==> config.mk <==
export PLATFORM = ihp-sg13g2
export DESIGN_NAME = alu_req_scheduler
export DESIGN_NICKNAME = d
export VERILOG_FILES = /design/src/rtl/alu_sched_pkg.sv /design/src/rtl/alu_core.sv /design/src/rtl/alu_req_scheduler.sv
export SDC_FILE = /design/constraint.sdc
export NUM_CORES = 1
export LEC_CHECK = 0
export BUFFER_PORTS_ARGS = -buffer_cell sg13g2_buf_2
export CORE_MARGIN = 22
export CORE_UTILIZATION = 60
export CTS_CLUSTER_SIZE = 4
export DETAILED_ROUTE_END_ITERATION = 12
export GPL_TIMING_DRIVEN = 0
export PLACE_DENSITY_LB_ADDON = 0.3
export SETUP_SLACK_MARGIN = 0.05
export SLEW_MARGIN = 20
export SYNTH_ARGS = -nofsm -noshare
export SYNTH_HDL_FRONTEND = slang
export SYNTH_SLANG_ARGS = --single-unit
==> constraint.sdc <==
create_clock -name clk -period 6.06 [get_ports clk]
set_input_delay 1.515 -clock clk [delete_from_list [all_inputs] [get_ports clk]]
set_output_delay 1.515 -clock clk [all_outputs]
set_load 0.05 [all_outputs]
==> src/rtl/alu_sched_pkg.sv <==
// Shared definitions for the ALU request scheduler: opcodes, FSM state
// encoding, default datapath width and the response flag bundle.
package alu_sched_pkg;

  localparam int unsigned DEFAULT_WIDTH = 8;
  localparam int unsigned OPC_W         = 4;

  localparam logic [OPC_W-1:0] OP_ADD = 4'd0;
  localparam logic [OPC_W-1:0] OP_SUB = 4'd1;
  localparam logic [OPC_W-1:0] OP_AND = 4'd2;
  localparam logic [OPC_W-1:0] OP_OR  = 4'd3;
  localparam logic [OPC_W-1:0] OP_MUL = 4'd4;

  typedef enum logic [1:0] {
    ST_IDLE = 2'd0,
    ST_EXEC = 2'd1,
    ST_RESP = 2'd2
  } state_e;

  typedef struct packed {
    logic carry;
    logic zero;
    logic sign;
    logic err;
  } alu_flags_t;

endpackage

==> src/rtl/alu_core.sv <==
// Purely combinational ALU shared by all requesters.
// Ports:
//   opcode  - operation select (ADD/SUB/AND/OR/MUL, others illegal)
//   input1  - operand A
//   input2  - operand B
//   result  - WIDTH-bit truncated result (0 on illegal opcode)
//   carry   - ADD carry-out, SUB borrow, MUL high-half non-zero
//   zero    - result == 0
//   sign    - result MSB
//   err     - illegal opcode
module alu_core
  import alu_sched_pkg::*;
#(
  parameter int unsigned WIDTH = DEFAULT_WIDTH
) (
  input  logic [OPC_W-1:0] opcode,
  input  logic [WIDTH-1:0] input1,
  input  logic [WIDTH-1:0] input2,
  output logic [WIDTH-1:0] result,
  output logic             carry,
  output logic             zero,
  output logic             sign,
  output logic             err
);

  localparam int unsigned PW = 2 * WIDTH;

  logic [WIDTH:0] sum;
  logic [PW-1:0]  prod;

  assign sum  = {1'b0, input1} + {1'b0, input2};
  assign prod = PW'(input1) * PW'(input2);

  // Result/carry select; flags derive from the selected result.
  always_comb begin
    result = '0;
    carry  = 1'b0;
    err    = 1'b0;
    case (opcode)
      OP_ADD: begin
        result = sum[WIDTH-1:0];
        carry  = sum[WIDTH];
      end
      OP_SUB: begin
        result = input1 - input2;
        carry  = (input1 < input2);
      end
      OP_AND: result = input1 & input2;
      OP_OR:  result = input1 | input2;
      OP_MUL: begin
        result = prod[WIDTH-1:0];
        carry  = |prod[PW-1:WIDTH];
      end
      default: err = 1'b1;
    endcase
    zero = (result == '0);
    sign = result[WIDTH-1];
  end

endmodule

==> src/rtl/alu_req_scheduler.sv <==
// Round-robin scheduler sharing one ALU among NUM_REQ requesters.
// Ports:
//   clk, rst_n       - clock, asynchronous active-low reset
//   reqValid/Ready   - per-requester request handshake (reqReady one-hot,
//                      combinational in the grant cycle)
//   reqOpcode        - packed 4-bit opcodes, slice i for requester i
//   reqInput1/2      - packed WIDTH-bit operands
//   rspValid/Ready   - response handshake
//   rspId            - owner of the response
//   result, *Flag    - registered ALU result and flags
//   busy             - scheduler is executing or holding a response
module alu_req_scheduler
  import alu_sched_pkg::*;
#(
  parameter int unsigned WIDTH      = DEFAULT_WIDTH,
  parameter int unsigned NUM_REQ    = 4,
  parameter int unsigned ID_W       = $clog2(NUM_REQ),
  parameter int unsigned MUL_CYCLES = 2
) (
  input  logic                       clk,
  input  logic                       rst_n,
  input  logic [NUM_REQ-1:0]         reqValid,
  output logic [NUM_REQ-1:0]         reqReady,
  input  logic [OPC_W*NUM_REQ-1:0]   reqOpcode,
  input  logic [WIDTH*NUM_REQ-1:0]   reqInput1,
  input  logic [WIDTH*NUM_REQ-1:0]   reqInput2,
  output logic                       rspValid,
  input  logic                       rspReady,
  output logic [ID_W-1:0]            rspId,
  output logic [WIDTH-1:0]           result,
  output logic                       carryFlag,
  output logic                       zeroFlag,
  output logic                       signFlag,
  output logic                       errFlag,
  output logic                       busy
);

  localparam int unsigned CNT_W = (MUL_CYCLES > 1) ? $clog2(MUL_CYCLES) : 1;

  state_e           state_q;
  logic [ID_W-1:0]  rr_ptr_q;
  logic [CNT_W-1:0] cnt_q;
  logic [OPC_W-1:0] op_q;
  logic [WIDTH-1:0] a_q;
  logic [WIDTH-1:0] b_q;
  logic [ID_W-1:0]  id_q;
  logic             rsp_valid_q;
  logic [ID_W-1:0]  rsp_id_q;
  logic [WIDTH-1:0] result_q;
  alu_flags_t       flags_q;
  logic             busy_q;

  logic             grant_vld;
  logic [ID_W-1:0]  grant_idx;
  int               scan_idx;
  logic [OPC_W-1:0] sel_op;
  logic [WIDTH-1:0] sel_a;
  logic [WIDTH-1:0] sel_b;
  logic [ID_W-1:0]  rr_ptr_d;
  logic [CNT_W-1:0] cnt_init_d;

  logic [WIDTH-1:0] alu_result;
  logic             alu_carry;
  logic             alu_zero;
  logic             alu_sign;
  logic             alu_err;

  // Rotating-priority search; scanning backwards lets the requester
  // closest to rr_ptr_q overwrite any farther candidate.
  always_comb begin
    grant_vld = 1'b0;
    grant_idx = '0;
    scan_idx  = 0;
    for (int k = int'(NUM_REQ) - 1; k >= 0; k--) begin
      scan_idx = (int'(rr_ptr_q) + k) % int'(NUM_REQ);
      if (reqValid[ID_W'(scan_idx)]) begin
        grant_vld = 1'b1;
        grant_idx = ID_W'(scan_idx);
      end
    end
  end

  // Operand mux for the granted requester.
  always_comb begin
    sel_op = '0;
    sel_a  = '0;
    sel_b  = '0;
    for (int i = 0; i < int'(NUM_REQ); i++) begin
      if (grant_idx == ID_W'(i)) begin
        sel_op = reqOpcode[i*OPC_W +: OPC_W];
        sel_a  = reqInput1[i*WIDTH +: WIDTH];
        sel_b  = reqInput2[i*WIDTH +: WIDTH];
      end
    end
  end

  // Grant is only offered from IDLE and never while reset is asserted.
  always_comb begin
    reqReady = '0;
    if (rst_n && (state_q == ST_IDLE) && grant_vld) begin
      reqReady[grant_idx] = 1'b1;
    end
  end

  assign rr_ptr_d   = (grant_idx == ID_W'(NUM_REQ - 1)) ? '0 : grant_idx + ID_W'(1);
  assign cnt_init_d = (sel_op == OP_MUL) ? CNT_W'(MUL_CYCLES - 1) : '0;

  alu_core #(
    .WIDTH (WIDTH)
  ) u_alu_core (
    .opcode (op_q),
    .input1 (a_q),
    .input2 (b_q),
    .result (alu_result),
    .carry  (alu_carry),
    .zero   (alu_zero),
    .sign   (alu_sign),
    .err    (alu_err)
  );

  // Scheduler FSM with registered response outputs.
  always_ff @(posedge clk or negedge rst_n) begin
    if (!rst_n) begin
      state_q     <= ST_IDLE;
      rr_ptr_q    <= '0;
      cnt_q       <= '0;
      op_q        <= '0;
      a_q         <= '0;
      b_q         <= '0;
      id_q        <= '0;
      rsp_valid_q <= 1'b0;
      rsp_id_q    <= '0;
      result_q    <= '0;
      flags_q     <= '0;
      busy_q      <= 1'b0;
    end else begin
      case (state_q)
        ST_IDLE: begin
          if (grant_vld) begin
            op_q     <= sel_op;
            a_q      <= sel_a;
            b_q      <= sel_b;
            id_q     <= grant_idx;
            rr_ptr_q <= rr_ptr_d;
            cnt_q    <= cnt_init_d;
            state_q  <= ST_EXEC;
            busy_q   <= 1'b1;
          end
        end
        ST_EXEC: begin
          if (cnt_q == '0) begin
            result_q    <= alu_result;
            flags_q     <= '{carry: alu_carry, zero: alu_zero, sign: alu_sign, err: alu_err};
            rsp_id_q    <= id_q;
            rsp_valid_q <= 1'b1;
            state_q     <= ST_RESP;
          end else begin
            cnt_q <= cnt_q - CNT_W'(1);
          end
        end
        ST_RESP: begin
          if (rspReady) begin
            rsp_valid_q <= 1'b0;
            state_q     <= ST_IDLE;
            busy_q      <= 1'b0;
          end
        end
        default: begin
          rsp_valid_q <= 1'b0;
          state_q     <= ST_IDLE;
          busy_q      <= 1'b0;
        end
      endcase
    end
  end

  assign rspValid  = rsp_valid_q;
  assign rspId     = rsp_id_q;
  assign result    = result_q;
  assign carryFlag = flags_q.carry;
  assign zeroFlag  = flags_q.zero;
  assign signFlag  = flags_q.sign;
  assign errFlag   = flags_q.err;
  assign busy      = busy_q;

endmodule

### Yosys cells after proc, flatten, opt, wreduce, memory -nomap -nowiden

Cells that the tools add are included.

| operators by class | value |
|---|---|
| bitwise operators | 5 |
| shifts and indexed selects | 0 |
| div/mod/pow operators | 0 |
| mux-type cells | 52 |
| order comparisons | 7 |
| $add $sub $neg | 7 |
| reductions and logical operators | 16 |
| equal/unequal tests | 13 |
| multiply operators | 1 |

Operators by type and width:

| cell | count |
|---|---|
| two-way mux 8 bit | 8 |
| one-hot mux 8 bit (5 select lines) | 1 |
| two-way mux 1 bit | 20 |
| two-way mux 4 bit | 5 |
| < comparator 2 x 4 -> 1 bit (second input constant) | 4 |
| multiplier 8 x 8 -> 16 bit | 1 |
| two-way mux 2 bit | 8 |
| adder 8 x 8 -> 9 bit | 1 |
| one-hot mux 1 bit (3 select lines) | 3 |
| AND reduction 3 bit | 3 |
| AND 8 bit | 1 |
| binary-select mux 1 bit (select 2 bit) | 4 |
| == test 4 x 2 -> 1 bit (second input constant) | 2 |
| == test 4 x 3 -> 1 bit (second input constant) | 2 |
| logical NOT 8 bit | 1 |
| < comparator 8 bit | 1 |
| bitwise OR 8 bit | 1 |
| OR reduction 8 bit | 1 |
| subtractor 8 bit | 1 |
| == test 2 bit (second input constant) | 3 |
| != test 2 bit (second input constant) | 3 |
| one-hot mux 2 bit (3 select lines) | 1 |
| AND reduction 2 bit | 3 |
| OR reduction 5 bit | 1 |
| other kinds (14) | 22 |

| storage, ports and cells | value |
|---|---|
| bits of input ports | 87 |
| latch bits | 0 |
| memory bits (read-only) | 0 |
| register bits | 43 |
| RAM bits | 0 |
| memories kept | 0 |

### Depth between registers and ports, before layout

Gate-level depths: netlist of the first run.

| depth | value |
|---|---|
| depth after elaboration | 17 |
| mapped depth | 15 |

### By module

From an unflattened synthesis of the first run, not the netlist that was laid out.

| second synthesis, totals | value |
|---|---|
| cells, all modules | 779 |
| area, all modules | 9,575.7 µm² |

By module, submodules not included:

| module | instances | seq. area each (µm²) | cells each | area each (µm²) |
|---|---|---|---|---|
| alu_core | 1 | 0.0 | 519 | 5,157.7 |
| alu_req_scheduler | 1 | 2,106.5 | 260 | 4,418.0 |

### Least setup slack after synthesis of the first run

Ideal clock, no wire load.

| path | value |
|---|---|
| path kind | input to output |
| start | in reqValid[1] |
| end | out reqReady[3] |
| data required time | 4,545 ps |
| arrival time | 2,668 ps |
| stages | 7 |
| slack | 1,877 ps |
| buffers on the path | 2 |
| cells stage by stage | inv_1 > a221oi_1 > a21o_1 > o21ai_1 > buf_1 > buf_1 > nor3_1 |

| between the ends | value |
|---|---|
| cells in the longest elaborated chain, start to end | 12 |
| elaborated cells between the ends (all ways) | 27 |

RTL lines:

| element | line | RTL |
|---|---|---|
| from (decl) | alu_req_scheduler.sv:22 | `input logic [NUM_REQ-1:0] reqValid,` |
| binary-select mux 1 bit (select 2 bit) | alu_req_scheduler.sv:76 | `if (reqValid[ID_W'(scan_idx)]) begin` |
| two-way mux 1 bit (not written as such) (2 in series) | alu_req_scheduler.sv:76 |  |
| two-way mux 2 bit (4 in series) | alu_req_scheduler.sv:76 |  |
| < comparator 2 x 3 -> 1 bit (not written as such) or >= comparator 2 x 1 -> 1 bit (tied branches) | alu_req_scheduler.sv:101 | `reqReady[grant_idx] = 1'b1;` |
| logical AND 1 bit (not written as such) | alu_req_scheduler.sv:101 |  |
| two-way mux 1 bit (not written as such) | alu_req_scheduler.sv:101 |  |
| demux 1 bit (select 2 bit) | alu_req_scheduler.sv:101 |  |
| two-way mux 4 bit (*) | alu_req_scheduler.sv:100 | `if (rst_n && (state_q == ST_IDLE) && grant_vld) begin` |
| to (decl) | alu_req_scheduler.sv:23 | `output logic [NUM_REQ-1:0] reqReady,` |

Every way passes the cells marked *; elsewhere a longest branch is shown, timed or not. The select of a mux whose other input is x is not followed.

### Worst setup path after layout of the first run

| path | value |
|---|---|
| start | in reqValid[2] |
| end | out reqReady[1] |

The elaborated chain is that of the path after synthesis.

==> reports/results.txt, run 1 <==
status = completed
Worst R2R Path Depth = 15
area leader, netlist = dfrbpq_1
die height = 180 um
via count = 6,925
H-tree levels = 3
first-pass GRT wire length = 42.4 mm
critical path launch point type = input pin
CP max FO = 8
Final Non-Filler Cells = 1,037
R2R Setup Slk = 3.27 ns
Final Setup Violations = 0
gr usage total = 0.115
Hold Vio Cnt, Final = 0
CP Class = input pin to output pin
critical path required time = 4.55 ns
HPWL after DPL = 23.2 mm
PortBufs = 106
Syn Area/Cell = 12.9 sq um
WL Metal4 = 2.05 mm
final period utilization = 0.754
fraction of the mapped netlist area in simple logic gates = 0.287
CTS buffer count = 9
Tapcells = 0
CTS clk-pin slew, worst paths = 0.05 ns
vias in the first global route = 6,562
final wirelength = 27.5 mm
post-synth net total = 946
fmax = 219 MHz
number of I/O pins = 107
deepest clock path buffer count = 2
Die W = 180 um
initial antenna violation count = 0
Initial Util = 0.619
clock skew = 0.00931 ns
HP Class = flop to flop
hold_sp = zeroFlag
Core ar. = 0.0179 sq mm
sequential cell area fraction in the yosys report = 0.186
fraction of layout cells with a size suffix above 1 = 0.158
Area Growth Syn to Fin = 13.9%
mux share of post-synthesis cell area = 0.136
hold buffer count at cts = 0
final setup TNS = 0 ns
row cnt = 35
Worst Hold Path EP = zeroFlag
WL Metal3 = 12.6 mm
wire length per cell = 26.5 um
Ant. Diodes = 0
drt first pass iters = 4
Worst Hold Slack = 0.294 ns
# nets final = 1,120
fill count = 940
most frequent cell after synthesis = nand2_1
Clock Latency Late Sink = 0.23 ns
WP data arrival = 3.05 ns
Final Max Tran Viols = 0
warnings from Yosys = 1
vias per cell = 6.68
post-synthesis xor/xnor area fraction = 0.107
top cells by count, synth = nand2_1, o21ai_1, nor2_1
Yosys cell types = 34
placed cells = 1,022
gate count after technology mapping = 859
RR Endpoint = carryFlag
share of the synthesized area in the top cell type = 0.186
CTS tree = done
Congestion Overflow GR = 0
post-CTS setup buffers = 0
Root Buffer = buf_4
Main synth FF type = dfrbpq_1
Hold Path Stages = 2
RD Place Congestion = 0.626
complex-gate fraction of the synthesized area = 0.184
pin count of the biggest net entering global routing = 9
largest family of logic cells by synthesized area = simple AND/OR/NAND/NOR gates
RSZ-0062 raised after global routing = no
max-fanout violation count = 0
Die ar. = 0.0324 sq mm
relative slew slack = 0.812
most area-consuming cells after synthesis = dfrbpq_1, nand2_1, xnor2_1
max-capacitance violation count = 0
# resized after CTS = 0
CP endpoint kind = output pin
Slew @ Worst Pin = 0.472 ns
Reg-to-Reg Start = b_q[4]
synthesized flop and latch total = 42
fin crit period = 4.57 ns
drt first-iter violations = 494
WL Metal2 = 12.8 mm
Mapped Area = 0.0111 sq mm
drt drc = 0
Num Clock Sinks = 42
Routed Antenna Nets = 0
metrics by stage:
step	instance area [sq um]	setup WS, ns	util
3_3_place_gp	12000	1.69	0.672
3_5_place_dp	12500	1.51	0.695
2_1_floorplan	11100	1.88	-
5_1_grt	12600	1.43	0.705
6_report	12600	1.49	0.705
4_1_cts	12600	1.52	0.705
layout make-up:
cell class	instances	area, sq um	share of cell area
inverters	30	163	0.0129
flip-flops and latches	42	2060	0.163
clock buffers	9	131	0.0104
clock inverters	6	32.7	0.00259
multi-input cells	711	7920	0.628
plain buffers	76	938	0.0743
repair buffers	163	1380	0.109
state kept, by name, indices dropped and copies added, names as in the netlist:
register,flops
rr_ptr_q,2
rspValid,1
id_q,2
cnt_q,1
zeroFlag,1
result,8
busy,1
rspId,2
carryFlag,1
state_q,2
a_q,8
op_q,4
errFlag,1
b_q,8
cell families (layout without fill, tap and decap cells):
family | Yosys count | in the layout
simple gates | 370 | 370
compound gates | 198 | 198
buf+inv | 106 | 284
xor+xnor | 82 | 82
mux | 61 | 61
flops | 42 | 42
critical path: stages:
cell    delay (ns)
buf_2         0.08
nor4_1        0.41
nor3_1        0.10
buf_1         0.12
buf_1         0.17
buf_1         0.15
buf_1         0.21
and4_1        0.15
buf_2         0.14
layer usage:
| metal | up-vias | share of wire | GRT usage |
|---|---|---|---|
| Metal5 | - | 0.0028 | 0 |
| Metal4 | 7 | 0.074 | 0.00457 |
| Metal3 | 344 | 0.46 | 0.185 |
| Metal2 | 3171 | 0.47 | 0.282 |
| Metal1 | 3403 | - | - |
worst max-delay path by stage:
stage | start | to | slack, ns
final | reqValid[2] | reqReady[1] | 1.49
after global routing | reqValid[2] | reqReady[1] | 1.43
after CTS | reqValid[2] | reqReady[1] | 1.52
after detailed placement | reqValid[2] | reqReady[1] | 1.51
after global placement | reqValid[2] | reqReady[1] | 1.69
after floorplan | reqValid[1] | reqReady[3] | 1.88
placed cells by master (no fill, tap or decap):
cell,instances
buf_2,121
nand2_1,108
buf_1,95
o21ai_1,83
nor2_1,67
xnor2_1,53
a21oi_1,45
dfrbpq_1,42
mux2_1,39
inv_1,36
and2_1,32
nand2b_1,29
xor2_1,29
nor3_1,28
a22oi_1,27
nand3_1,25
a21o_1,23
a221oi_1,20
mux4_1,20
buf_4,18
nor2b_1,14
or2_1,14
nand4_1,14
nor4_1,11
buf_8,11
nand2_2,7
and3_1,6
nand3b_1,5
or4_1,5
buf_16,3
and4_1,2
nor2_2,2
mux2_2,2
or3_1,1
Power of run 1 is not shown: default switching activity piles up to over one toggle a cycle in this logic, so the estimate is an artifact.
==> inputs of run 2 (changes only) <==
ABC_AREA = 1   (was default)
clock period = 4.5 ns   (was 6.06 ns; I/O delays follow)
==> run 2 against run 1 <==
  * Design area down 10%
  * Highest routed layer unchanged
  * Core utilization up 0.31 points
  * Non-clock buffer count decreased by 56
==> reports/results.txt, run 2 <==
Die W = 172 um (-4.1%)
max-fanout violation count = 0 (unchanged)
finished layout cell area = 0.0113 sq mm (-10%)
initial antenna violation count = 0 (unchanged)
Yosys cell types = 34 (unchanged)
first-pass GRT wire length = 37.4 mm (-12%)
# resized after CTS = 0 (unchanged)
vias per cell = 6.02 (-9.9%)
WP data arrival = 2.59 ns (-0.46 ns)
Syn Area/Cell = 10.9 sq um (-15%)
Hold Vio Cnt, Final = 0 (unchanged)
most frequent cells in the layout = nand2_1, inv_1, buf_2, nand3_1, nor2_1
final wirelength = 24.0 mm (-13%)
warnings from Yosys = 1 (unchanged)
vias in the first global route = 6,300 (-4.0%)
fill count = 859 (-8.6%)
max-capacitance violation count = 0 (unchanged)
CP max FO = 8 (unchanged)
Most Used Layer, Global Route = Metal2
Root Buffer = buf_4
RSZ-0062 raised after global routing = no
Core ar. = 0.0160 sq mm (-11%)
post-synth net total = 992 (+4.9%)
deepest clock path buffer count = 2 (unchanged)
Initial Util = 0.619 (about the same)
via count = 6,415 (-7.4%)
Post-DP Area = 0.0111 sq mm (-10%)
Mapped Area = 0.00990 sq mm (-11%)
most common cell after layout, fill and taps aside = nand2_1
Die ar. = 0.0297 sq mm (-8.1%)
drt drc = 0 (unchanged)
share of the synthesized area in the top cell type = 0.208 (+0.0222)
Area Growth Syn to Fin = 14.3%
PortBufs = 106 (unchanged)
Congestion Overflow GR = 0 (unchanged)
final period utilization = 0.825
hold buffer count at cts = 0 (unchanged)
HP Class = flop to flop
Num Clock Sinks = 42 (unchanged)
Main synth FF type = dfrbpq_1
H-tree levels = 3 (unchanged)
Clock Latency Late Sink = 0.22 ns (about the same)
CTS buffer count = 9 (unchanged)
pin count of the biggest net entering global routing = 9 (unchanged)
clock skew = 0.00582 ns (-0.00349 ns)
Final Max Tran Viols = 0 (unchanged)
post-CTS setup buffers = 0 (unchanged)
# nets final = 1,149 (+2.6%)
critical path launch point type = input pin
Metal4 usage = 0.00516 (+0.000585)
CTS tree = done
Slew @ Worst Pin = 0.360 ns (-0.112 ns)
number of I/O pins = 107 (unchanged)
status = completed
top cells by count, synth = nand2_1, inv_1, nand3_1
grt Metal2 use = 0.252 (-0.0303)
die height = 172 um (-4.1%)
row cnt = 33 (-5.7%)
relative slew slack = 0.856 (+0.0447)
Tapcells = 0 (unchanged)
Worst Hold Slack = 0.302 ns (+0.00859 ns)
Ant. Diodes = 0 (unchanged)
CP Class = input pin to output pin
final setup TNS = 0 ns (unchanged)
drt first pass iters = 4 (unchanged)
Routed Antenna Nets = 0 (unchanged)
sequential cell area fraction in the yosys report = 0.208 (+0.0222)
wire length per cell = 22.5 um (-15%)
critical path required time = 3.38 ns (-1.17 ns)
HPWL after DPL = 20.5 mm (-12%)
gr usage total = 0.109 (-0.00572)
drt first-iter violations = 297 (-40%)
Final Setup Violations = 0 (unchanged)
fmax = 269 MHz
RD Place Congestion = 0.622 (-0.70%)
gate count after technology mapping = 905 (+5.4%)
Metal3 Track Usage GR = 0.188 (+0.00259)
CP endpoint kind = output pin
most frequent cell after synthesis = nand2_1
fraction of layout cells with a size suffix above 1 = 0.187 (+0.0285)
synthesized flop and latch total = 42 (unchanged)
most area-consuming cells after synthesis = dfrbpq_1, nand2_1, nand3_1
fin crit period = 3.71 ns
CTS clk-pin slew, worst paths = 0.05 ns (about the same)
area leader, netlist = dfrbpq_1
[run 2: cell count changes after synthesis, sizes merged, moves of 21 or more]
cell,previous run,this run
nor3,28,7
inv,30,124
xnor2,53,32
mux2,41,7
o21ai,83,35
nand2,115,231
and2,32,4
buf,76,37
nand3,25,111
[run 2: routing by layer]
layer / vias up / share of wire / wire [um]
Metal1: 3320 / - / -
Metal2: 2872 / 0.47 / 11300
Metal3: 221 / 0.47 / 11200
Metal4: 2 / 0.060 / 1430
Metal5: - / 0.00092 / 22
[run 2: cell type report]
type / instances / area, sq um / area share
multi-input combinational: 702 / 6630 / 0.586
sequential: 42 / 2060 / 0.182
timing repair buffer: 146 / 1250 / 0.111
inverter: 124 / 680 / 0.0601
buffer: 37 / 532 / 0.0470
clock buffer: 9 / 131 / 0.0115
clock inverter: 6 / 32.7 / 0.00289
[run 2: path summary, 6_finish.rpt]
kind	from	endpoint	slack (ns)	depth (start not counted)
setup / recovery	reqValid[2]	reqReady[0]	0.79	16
hold / removal	id_q[0]	id_q[0]	0.30	2
setup reg to reg	b_q[3]	carryFlag	1.80	21
hold reg to reg	id_q[0]	id_q[0]	0.30	2
max in group asynchronous	rst_n	rr_ptr_q[0]	2.73	4
min in group asynchronous	rst_n	result[6]	1.37	3
[run 2: metrics by stage]
stage               utilization  setup WS [ns]  cells
global placement          0.679          0.899   1011
CTS                       0.708          0.819   1066
finish                    0.708          0.786   1066
global route              0.708          0.646   1066
detailed placement        0.697          0.822   1051
floorplan                     -          0.898    905
[run 2: worst max-delay path, stage by stage]
cell and delay (ns):
buf_2 0.06, inv_1 0.04, o21ai_1 0.09, nand2_1 0.07, inv_1 0.04, a21oi_1 0.09
nand2_1 0.09, nand2_1 0.04, o21ai_1 0.05, buf_2 0.10, nor2_1 0.13, buf_1 0.13
buf_1 0.19, inv_1 0.08, nor3_1 0.09, buf_2 0.18
[run 2: cell families (layout without fill, tap and decap cells)]
family                 Yosys count  after routing  synth area share
flip-flops                      42             42             0.208
AO/OA/AOI/OAI                  157            157             0.166
multiplexers                     7              7            0.0128
AND/OR/NAND/NOR                490            490             0.421
XOR/XNOR                        48             48            0.0704
buffers and inverters          161            322             0.122
Power of run 2 is left out for the same reason.
